**src/rtl/if_stage.sv**
```systemverilog
// Instruction-fetch stage: PC, in-order credit-limited imem requests and an instruction FIFO to decode.
// Define IF_MISALIGN_TRAP_EN to add a sticky fetch_misaligned flag for unaligned redirect targets.
module if_stage #(
   parameter int              XLEN       = 32,
   parameter logic [XLEN-1:0] RESET_PC   = {XLEN{1'b0}},
   parameter int              FIFO_DEPTH = 2
) (
   input  logic            clk,
   input  logic            nreset,
   output logic            imem_req_valid,
   input  logic            imem_req_ready,
   output logic [XLEN-1:0] imem_req_addr,
   input  logic            imem_rsp_valid,
   input  logic [31:0]     imem_rsp_data,
   input  logic            redirect_valid,
   input  logic [XLEN-1:0] redirect_pc,
   output logic            inst_valid,
   input  logic            inst_ready,
   output logic [31:0]     inst,
   output logic [XLEN-1:0] inst_pc,
   output logic [6:0]      opcode,
   output logic [2:0]      funct3,
   output logic [6:0]      funct7
`ifdef IF_MISALIGN_TRAP_EN
   ,
   output logic            fetch_misaligned
`endif
);
   localparam int              PW   = $clog2(FIFO_DEPTH);
   localparam int              CW   = PW + 1;
   localparam logic [XLEN-1:0] FOUR = {{(XLEN-3){1'b0}}, 3'b100};

   logic [XLEN-1:0] pc_q, pc_d, rsp_pc_q, rsp_pc_d;
   logic [CW-1:0]   out_cnt_q, out_cnt_d, drop_cnt_q, drop_cnt_d, cnt_q, cnt_d;
   logic [PW-1:0]   wr_ptr_q, wr_ptr_d, rd_ptr_q, rd_ptr_d;
   logic [31:0]     data_q [FIFO_DEPTH];
   logic [XLEN-1:0] epc_q  [FIFO_DEPTH];
   logic            mis_q, mis_d;
   logic [CW:0]     credit_s;
   logic [XLEN-1:0] target_s;
   logic            req_valid_s, req_fire_s, head_valid_s, push_s, pop_s;

   // Credit check, handshake qualifiers and next state for PC, counters and FIFO pointers
   always_comb begin
      credit_s     = {1'b0, out_cnt_q} + {1'b0, cnt_q};
      target_s     = redirect_pc & {{(XLEN-2){1'b1}}, 2'b00};
      // outstanding already counts responses that will be dropped, so credit stays conservative
      req_valid_s  = nreset && (credit_s < (CW+1)'(FIFO_DEPTH)) && !redirect_valid && !mis_q;
      req_fire_s   = req_valid_s && imem_req_ready;
      head_valid_s = (cnt_q != {CW{1'b0}});
      pop_s        = head_valid_s && inst_ready && !redirect_valid;
      push_s       = imem_rsp_valid && !redirect_valid && (drop_cnt_q == {CW{1'b0}});

      pc_d       = pc_q;
      rsp_pc_d   = rsp_pc_q;
      drop_cnt_d = drop_cnt_q;
      cnt_d      = cnt_q;
      wr_ptr_d   = wr_ptr_q;
      rd_ptr_d   = rd_ptr_q;
      mis_d      = mis_q;
      out_cnt_d  = out_cnt_q + CW'(req_fire_s) - CW'(imem_rsp_valid);

      if (redirect_valid) begin
         pc_d       = target_s;
         rsp_pc_d   = target_s;
         cnt_d      = {CW{1'b0}};
         wr_ptr_d   = {PW{1'b0}};
         rd_ptr_d   = {PW{1'b0}};
         drop_cnt_d = out_cnt_q - CW'(imem_rsp_valid);
`ifdef IF_MISALIGN_TRAP_EN
         mis_d      = (redirect_pc[1:0] != 2'b00);
`else
         mis_d      = 1'b0;
`endif
      end else begin
         if (req_fire_s) begin
            pc_d = pc_q + FOUR;
         end else begin
            pc_d = pc_q;
         end
         if (imem_rsp_valid && (drop_cnt_q != {CW{1'b0}})) begin
            drop_cnt_d = drop_cnt_q - CW'(1'b1);
         end else begin
            drop_cnt_d = drop_cnt_q;
         end
         if (push_s) begin
            rsp_pc_d = rsp_pc_q + FOUR;
            wr_ptr_d = wr_ptr_q + PW'(1'b1);
         end else begin
            rsp_pc_d = rsp_pc_q;
            wr_ptr_d = wr_ptr_q;
         end
         if (pop_s) begin
            rd_ptr_d = rd_ptr_q + PW'(1'b1);
         end else begin
            rd_ptr_d = rd_ptr_q;
         end
         cnt_d = cnt_q + CW'(push_s) - CW'(pop_s);
      end
   end

   // State registers and FIFO storage
   always_ff @(posedge clk or negedge nreset) begin
      if (!nreset) begin
         pc_q       <= RESET_PC;
         rsp_pc_q   <= RESET_PC;
         out_cnt_q  <= {CW{1'b0}};
         drop_cnt_q <= {CW{1'b0}};
         cnt_q      <= {CW{1'b0}};
         wr_ptr_q   <= {PW{1'b0}};
         rd_ptr_q   <= {PW{1'b0}};
         mis_q      <= 1'b0;
         for (int i = 0; i < FIFO_DEPTH; i++) begin
            data_q[i] <= 32'h0000_0000;
            epc_q[i]  <= {XLEN{1'b0}};
         end
      end else begin
         pc_q       <= pc_d;
         rsp_pc_q   <= rsp_pc_d;
         out_cnt_q  <= out_cnt_d;
         drop_cnt_q <= drop_cnt_d;
         cnt_q      <= cnt_d;
         wr_ptr_q   <= wr_ptr_d;
         rd_ptr_q   <= rd_ptr_d;
         mis_q      <= mis_d;
         if (push_s) begin
            data_q[wr_ptr_q] <= imem_rsp_data;
            epc_q[wr_ptr_q]  <= rsp_pc_q;
         end
      end
   end

   // Head presentation to decode; fields read as zero whenever the FIFO is empty
   always_comb begin
      if (head_valid_s) begin
         inst    = data_q[rd_ptr_q];
         inst_pc = epc_q[rd_ptr_q];
      end else begin
         inst    = 32'h0000_0000;
         inst_pc = {XLEN{1'b0}};
      end
      inst_valid     = head_valid_s;
      opcode         = inst[6:0];
      funct3         = inst[14:12];
      funct7         = inst[31:25];
      imem_req_valid = req_valid_s;
      imem_req_addr  = pc_q;
   end

`ifdef IF_MISALIGN_TRAP_EN
   assign fetch_misaligned = mis_q;
`endif

endmodule

```
**config.mk**
```make
export PLATFORM = ihp-sg13g2
export DESIGN_NAME = if_stage
export DESIGN_NICKNAME = d
export VERILOG_FILES = /design/src/rtl/if_stage.sv
export SDC_FILE = /design/constraint.sdc
export NUM_CORES = 1
export LEC_CHECK = 0
export BUFFER_PORTS_ARGS = -buffer_cell sg13g2_buf_4
export CORE_MARGIN = 20
export CORE_UTILIZATION = 40
export CTS_CLUSTER_DIAMETER = 120
export DETAILED_ROUTE_END_ITERATION = 8
export PLACE_DENSITY = 0.76
export SETUP_SLACK_MARGIN = 0.05
export SYNTH_ARGS = -nofsm -noshare
export SYNTH_HDL_FRONTEND = slang
export SYNTH_SLANG_ARGS = --single-unit
```
**constraint.sdc**
```tcl
create_clock -name clk -period 1.2 [get_ports clk]
set_input_delay 0 -clock clk [delete_from_list [all_inputs] [get_ports clk]]
set_output_delay 0 -clock clk [all_outputs]
set_load 0.005 [all_outputs]
```
Word-level counts from Yosys, hierarchy flattened --
Cells that the tools add are included.
Word-level totals: register bits 200, input bits 70, output and inout bits 115
Cells by class: mux-type cells 23, order comparisons 4, reductions and logical operators 17, bitwise gates (word level) 2, add/subtract/negate cells 11
Operators with widths (count):
- $mux W32 | 13
- $bwmux W64 | 2
- $add A32 B3 Y32 const B | 2
- $demux W32 S1 | 1
- $reduce_bool A2 Y1 | 6
- $logic_and A1 B1 Y1 | 9
- $mux W2 | 3
- $sub A2 B1 Y2 | 3
- $add A2 B1 Y2 | 2
- $ge A2 B2 Y1 const B | 2
- $mux W1 | 4
- $not A1 Y2 | 2
- $add A2 B2 Y3 | 1
- $lt A3 B2 Y1 const B | 1
- $add A1 B1 Y1 const B | 2
- $logic_not A2 Y1 | 1
- $lt A2 B1 Y1 const B | 1
- $sub A2 B1 Y2 const B | 1
- $logic_not A1 Y1 | 1

Depth between registers and ports, before layout --
Gate-level depths: netlist of run 1.
word-level depth 7, gate-level depth with buffers 9, depth with buffers taken out 5

Least setup slack after synthesis of run 1 --
No wires, ideal clock.
kind flip-flop to flip-flop, start register pc_q[2], in the netlist imem_req_addr[2], end register pc_q[26], in the netlist imem_req_addr[26], buffers on the path 3, data required time 1.072 ns, slack -0.087 ns, period minus slack after synthesis 1.287 ns, arrival 1.159 ns, cell stages (with the launch flop) 9, path through dfrbpq_1 > buf_4 > nand4_1 > buf_2 > nor4_2 > buf_2 > nand4_1 > xor2_1 > o21ai_1
On the way: word-level cells in the longest chain between the ends 3
RTL lines:
- start: declaration | RTL line 33 | logic [XLEN-1:0] pc_q, pc_d, rsp_pc_q, rsp_pc_d;
- start signal: assignment | RTL line 118 | pc_q <= pc_d;
- $add A32 B3 Y32 | RTL line 77 | pc_d = pc_q + FOUR;
- $mux W32 | RTL line 76 | if (req_fire_s) begin
- $mux W32 | RTL line 63 | if (redirect_valid) begin
Every way passes these cells. The select of a mux whose other input is x is not followed. A chain may end at the register's enable or synchronous reset.

Worst setup path in the final report of run 1 --
start register pc_q[2], in the netlist imem_req_addr[2], end register pc_q[24], in the netlist imem_req_addr[24]
The elaborated chain is that of the path after synthesis.

==> summary.md, run 1 <==
| Metric | Value |
|---|---|
| Critical path's largest stage delay | 0.19 ns |
| Hold worst-path end | wr_ptr_q$_DFFE_PN0P_ |
| Row count | 54 |
| First-pass GRT wire length | 62.5 mm |
| P_leak | roughly 1300 nW |
| Fmax | 799 MHz |
| Detailed-route wire length per cell | 31.2 um |
| Hold crit path type | in -> reg |
| Buffers & Inverters on Critical Path | 2 |
| CTS tree | done |
| Power Dens Cells | 918 nW/um^2 |
| Pwr Total | 24.3 mW |
| Port buffer count | 178 |
| Syn Inst Count | 961 |
| Later-pin clock latency in the skew report | 0.37 ns |
| DRT iter0 DRCs | 411 |
| Vias post-DR | 8472 |
| Initial antenna violation count | 0 |
| Full die area | 62400 um^2 |
| GR Overflow Total | 0 |
| Startpoint of the lowest-slack hold path | redirect_valid |
| Slowest CP cell | nand4_1 |
| Residual DRC | 0 |
| Final core utilization | around 62% |
| Num CTS Buffers | 49 |
| Sequential element share of the synthesized area | 53.4% |
| Crit path required time | between 1 and 1.5 ns |
| RSZ-0062 raised after global routing | yes |
| Placed inst area | 21300 um^2 |
| Global Route Usage Sum | between 8 and 9% |
| CP Capture Type | flop |
| Placed instance count | around 1200 |
| ANT cells | 0 |
| Leading cell type in the layout, fill and taps excluded | dfrbpq_1 |
| Highest metal used | Metal4 |
| Tap cell count | 0 |
| CTS H-Tree Depth | 5 |
| Tcrit/Tclk final | 104% |
| Metal3 WL | 19.1 mm |
| Area growth syn-to-layout | 50.4% |
| Antenna Nets Post-Route | 0 |
| Crit path max-delay family | simple AND/OR/NAND/NOR gates |
| Yosys reg bits | 192 |
| DRT Metal2 WL | roughly 24 mm |
| Core area | 42700 um^2 |
| CP max FO | 6 |
| Worst Max-Slew Pin Slew | 0.242 ns |
| Clock sinks | 192 |
| Failing checks | max-fanout violations, negative setup slack |
| FF-to-FF End | imem_req_addr[24]$_DFFE_PN0P_ |
| Final std cells w/o fill | 1400 |
| Largest net degree at the start of global routing | 17 |
| Commonest non-fill, non-tap cells in the layout | dfrbpq_1, buf_4, buf_1 |
| Die height | 250 um |
| Max-fanout violation count | 1 |
| Die span in x | 250 um |
| GP Congestion | 0.542 |
| Metal4 wire len | 851 um |
| Reg2reg start | imem_req_addr[2]$_DFFE_PN0P_ |
| Synthesized area | approximately 18000 um^2 |
| Final Setup Violations | 19 |
| R2R setup slack | -0.05 ns |
| VDD IR max | between 0.01 and 0.015 V |
| Max-cap violations | 0 |
| Clock transition at path regs | 0.03 ns |
| Number of global-route vias before repair | 8613 |
| Count of cell types in the netlist | 31 |
| Syn avg cell area | 18.3 um^2 |
| Min setup slack post-route | -0.0510 ns |
| Hold depth | 3 |
| DRT Pass-1 Iters | 4 |
| Nets | 1471 |
| Worst rel slew slack | 90.3% |
| Setup CP Type | reg -> reg |
| Skew final | ~0.0066 ns |
| Vias/cell | 6.05 |
| Routed Wire Length | about 44 mm |
| Critical Path Start Type | flop |
| Syn. warnings | 1 |
| Root buffer cell | buf_8 |
| I/O pin cnt | 185 |
| Fin area | 26500 um^2 |
| Crit path arrival time | 1.51 ns |
| Cells on worst reg2reg path | 7 |
| Final slew viol count | 0 |
| Post-DP HPWL | 30.4 mm |
| Status | complete, but fails checks |
| Min cycle time layout | 1.25 ns |
| Clock Tree Buf Depth | 3 |
| DP Worst Slack | -0.142 ns |
| Hold Vio Cnt, Final | 0 |
| Layout cell share with drive strength beyond 1 | 31.4% |
| Crit-path cells | nand4_1 -> nor4_2 -> buf_2 -> buf_2 -> nand4_1 -> a21o_1 -> a21o_1 |
| Initial Utilization | roughly two fifths |
layout make-up:
type                    instances  area (um^2)
multi-input cells             650         7770
tie cells                       4         29.0
inverters                      11         72.6
fillers                      1921        16200
flip-flops and latches        192         9410
clock buffers                  50         1510
repair buffers                493         7680
power by group:
part | switching [mW] | internal (mW)
Combinational | 2.26 | 3.57
Sequential | 0.874 | 11.7
Clock | 1.97 | 3.96
Total | 5.10 | 19.2
how the worst max path moves through the flow:
stage                                       startpoint                       endpoint  slack, ns  cells past startpoint
after floorplan           imem_req_addr[2]$_DFFE_PN0P_  imem_req_addr[26]$_DFFE_PN0P_      -0.07                      8
after global routing      imem_req_addr[4]$_DFFE_PN0P_  imem_req_addr[17]$_DFFE_PN0P_      -0.12                      7
final                     imem_req_addr[2]$_DFFE_PN0P_  imem_req_addr[24]$_DFFE_PN0P_      -0.05                      7
after detailed placement  imem_req_addr[5]$_DFFE_PN0P_  imem_req_addr[27]$_DFFE_PN0P_      -0.14                      7
after global placement    imem_req_addr[5]$_DFFE_PN0P_  imem_req_addr[25]$_DFFE_PN0P_      -0.11                      7
after CTS                 imem_req_addr[2]$_DFFE_PN0P_  imem_req_addr[24]$_DFFE_PN0P_      -0.04                      7
registers in the layout, summed over array words and instances (netlist names):
| name | count |
|---|---|
| cnt_q | 2 |
| data_q | 64 |
| drop_cnt_q | 2 |
| epc_q | 60 |
| imem_req_addr | 30 |
| out_cnt_q | 2 |
| rd_ptr_q | 1 |
| rsp_pc_q | 30 |
| wr_ptr_q | 1 |
per-stage QoR:
stage / hold WS [ns] / setup TNS (ns)
6_report: 0.183 / -0.375
5_1_grt: 0.162 / -5.56
3_5_place_dp: 0.178 / -3.47
3_3_place_gp: 0.180 / -2.50
4_1_cts: 0.156 / -0.339
2_1_floorplan: 0.0970 / -0.173
synth_stat cells (all sizes together):
cell / n / area (um^2)
a221oi: 3 / 43.5
nand2b: 70 / 635
a21o: 6 / 76.2
xor2: 25 / 363
nor2b: 8 / 72.6
mux2: 129 / 2340
o21ai: 56 / 508
xnor2: 14 / 203
nand4: 35 / 381
or2: 2 / 18.1
inv: 11 / 59.9
nor3: 5 / 45.4
and2: 21 / 191
buf: 107 / 844
nand2: 114 / 827
a22oi: 6 / 65.1
nor4: 8 / 98.0
tielo: 1 / 7.26
dfrbpq: 192 / 9410
nand3: 30 / 272
or4: 2 / 29.0
and4: 10 / 145
and3: 4 / 50.8
nand3b: 4 / 50.8
a21oi: 71 / 644
nor2: 22 / 160
or3: 5 / 63.5
worst min-delay path, delay by kind of cell:
kind | cells | cell delay, ns
and+or+nand+nor | 1 | 0.05
buffers and inverters | 2 | 0.47
cells by family (layout without fill, tap and decap cells):
group	Yosys count	after routing	share of synthesized area, %
AOI/OAI and AO/OA	142	142	7.60
and+or+nand+nor	340	340	17.3
other	1	4	0.0412
DFF	192	192	53.4
buffers and inverters	118	554	5.13
muxes	129	129	13.3
xor gates and xnor gates	39	39	3.22
per-layer routing:
layer / GRT usage, % / vias to the layer above
Metal3: 13.9 / 174
Metal4: 0.0211 / 0
Metal2: 21.4 / 3977
Metal1: - / 4321
Metal5: 0 / -
timing repair:
item | 4_1_cts | 5_1_grt
setup endpoints to repair | 190 | 255
pin swaps | 36 | 57
setup buffers | 14 | 34
hold buffers | 67 | 0
endpoints found under the hold margin | 140 | 0
gates resized for setup | 160 | 138
No activity file was read; power rests on OpenSTA's default activity.
==> run 2: changes to the inputs <==
==> constraint.sdc (replaced) <==
create_clock -name clk -period 1.2 [get_ports clk]
set_input_delay 0.24 -clock clk [delete_from_list [all_inputs] [get_ports clk]]
set_output_delay 0.24 -clock clk [all_outputs]
set_load 0.005 [all_outputs]
==> run 2 against run 1 <==
  * The run still ends with max-fanout violations, negative setup slack unresolved
  * Register-to-register slack worse by 0.15 ns
  * Wire length is 3.4% lower
  * Die area stayed put
  * Non-clock buffer count down 35
  * Design area down 0.12%
  * Sequential share of layout area hardly changed
  * Critical path depth shrank 1
  * Sequential cell count unchanged
  * Total power up 0.67%
  * Clock-buffer cell count unchanged
  * Critical endpoint is now opcode[1]
  * Largest power group unchanged
==> summary.md, run 2 (synthesized netlist as in run 1, its figures left out) <==
| Metric | Value |
|---|---|
| Nets | about 1400 |
| Die height | approximately 250 um |
| Highest metal used | Metal5 |
| Post-DP HPWL | between 30 and 40 mm |
| Metal4 wire len | slightly below 1 mm |
| GR Overflow Total | 0 |
| Full die area | 62400 um^2 |
| Fmax | a little over 700 MHz |
| Hold crit path type | in -> reg |
| Worst rel slew slack | 89.5% |
| Clock transition at path regs | roughly 0.03 ns |
| Initial Utilization | about two fifths |
| Failing checks | max-fanout violations, negative setup slack |
| Root buffer cell | buf_8 |
| Core area | 42700 um^2 |
| Crit path max-delay family | buffers and inverters |
| Area growth syn-to-layout | 50.2% |
| Tap cell count | 0 |
| DRT iter0 DRCs | 469 |
| Min setup slack post-route | -0.220 ns |
| Clock Tree Buf Depth | 3 |
| DRT Pass-1 Iters | 4 |
| Leading cell type in the layout, fill and taps excluded | dfrbpq_1 |
| Area of the multi-input gates | 7820 um^2 |
| Initial antenna violation count | 0 |
| Crit path required time | 0.96 ns |
| Buffers & Inverters on Critical Path | 4 |
| Setup crit start | rd_ptr_q$_DFFE_PN0P_ |
| I/O pin cnt | around 190 |
| Detailed-route wire length per cell | 30.9 um |
| Clock sinks | 192 |
| Crit path arrival time | 1.18 ns |
| Setup CP Type | reg -> out |
| Final setup TNS | -18.04 ns |
| Reg2reg start | cnt_q[1]$_DFF_PN0_ |
| CTS tree | done |
| Later-pin clock latency in the skew report | 0.38 ns |
| Max-cap violations | 0 |
| RSZ-0062 raised after global routing | yes |
| GP Congestion | 0.545 |
| Largest net degree at the start of global routing | 17 |
| Final core utilization | approximately three fifths |
| Crit path to | opcode[1] |
| Global Route Usage Sum | 8.29% |
| Layout cell share with drive strength beyond 1 | 34.7% |
| First-pass GRT wire length | 59.8 mm |
| Cells on worst reg2reg path | 10 |
| Critical path's largest stage delay | 0.19 ns |
| P_leak | 1340 nW |
| Metal3 WL | 18.5 mm |
| Min cycle time layout | 1.42 ns |
| Port buffer count | 178 |
| Max-fanout violation count | 1 |
| ANT cells | 0 |
| Final Setup Violations | 147 |
| CP Depth | 6 |
| Critical Path Start Type | flop |
| Row count | 54 |
| Status | complete, but fails checks |
| Crit-path cells | buf_8 -> buf_16 -> buf_16 -> nand2b_2 -> a21oi_2 -> buf_8 |
| Number of global-route vias before repair | 8245 |
| Vias/cell | 6.05 |
| DRT Metal2 WL | 22.7 mm |
| Slowest CP cell | dfrbpq_2 |
| Num CTS Buffers | 49 |
| Top flop regs | data_q: 64 flops, epc_q: 60 flops |
| Max reg flops | between 60 and 70 |
| Worst Max-Slew Pin Slew | between 0.2 and 0.3 ns |
| Die span in x | around 250 um |
| Fill cells | 1896 |
| CP max FO | 8 |
| Hold_buf cts | 0 |
| Register Area | 9410 um^2 |
| Vias post-DR | around 8300 |
| Residual DRC | 0 |
| Final slew viol count | 0 |
| Skew final | 0.00962 ns |
| CTS H-Tree Depth | 5 |
| Routed Wire Length | 42.2 mm |
| VDD IR max | 0.0129 V |
| Hold Vio Cnt, Final | 0 |
| CP Capture Type | primary output |
| Commonest non-fill, non-tap cells in the layout | dfrbpq_1, buf_1, buf_4 |
| FF-to-FF End | imem_req_addr[22]$_DFFE_PN0P_ |
| R2R setup slack | -0.20 ns |
| Antenna Nets Post-Route | 0 |
| Tcrit/Tclk final | 118% |
| Reg with most FFs | data_q |
| Power Dens Cells | 925 nW/um^2 |
## run 2: cell count changes in the layout (fill, tap and decap cells not counted), sizes merged
cell | previous run | this run
dlygate4sd3 | 67 | 0
buf | 476 | 508
## run 2: worst min-delay path by stage
| stage | startpoint | to | slack, ns | cells after the start |
|---|---|---|---|---|
| finish | redirect_pc[2] | rsp_pc_q[2]$_DFFE_PN0P_ | 0.03 | 3 |
| global route | redirect_pc[30] | rsp_pc_q[30]$_DFFE_PN0P_ | 0.006 | 3 |
| detailed placement | data_q[7]$_DFFE_PN0P_ | data_q[7]$_DFFE_PN0P_ | 0.31 | 1 |
| floorplan | out_cnt_q[1]$_DFF_PN0_ | out_cnt_q[1]$_DFF_PN0_ | 0.30 | 1 |
| CTS | redirect_pc[30] | rsp_pc_q[30]$_DFFE_PN0P_ | 0.01 | 3 |
| global placement | data_q[55]$_DFFE_PN0P_ | data_q[55]$_DFFE_PN0P_ | 0.31 | 1 |
## run 2: final cells by class
type / count / share of cell area [%]
inverters: 11 / 0.274
flip-flops and latches: 192 / 35.6
repair buffers: 458 / 28.7
tie cells: 4 / 0.110
multi-input cells: 650 / 29.6
clock buffers: 50 / 5.72
## run 2: stage by stage
stage	instances	cell area, um^2	hold WS, ns	setup WS [ns]	power (mW)
final	1365	26400	0.0348	-0.220	24.5
after global routing	1365	26400	0.00585	-0.311	25.3
after CTS	1332	24900	0.0117	-0.251	23.7
after detailed placement	1260	21700	0.310	-0.191	16.9
after global placement	1259	21600	0.308	-0.150	16.7
after floorplan	964	18200	0.298	-0.0655	15.0
## run 2: repair_timing
action,4_1_cts,5_1_grt
setup buffers,25,39
resized for setup,206,132
endpoints found under the setup margin,239,257
pin swaps,73,54
gates cloned,0,0
## run 2: worst register-to-register path, stage by stage (launching register included)
cell and delay (ns):
dfrbpq_2 0.19, buf_1 0.07, buf_2 0.08, nor2b_2 0.06
buf_1 0.08, and4_2 0.26, buf_8 0.12, buf_16 0.07
nand3_1 0.10, o21ai_1 0.16, nand2b_1 0.10
## run 2: power by group
group	internal, mW	switching (mW)	total [mW]
combinational	3.82	2.23	6.04
clock	3.96	1.92	5.89
sequential	11.7	0.864	12.5
## run 2: per-layer routing
metal,vias up,GRT usage [%]
Metal5,-,0
Metal2,3813,20.5
Metal3,197,13.4
Metal1,4245,-
Metal4,2,0
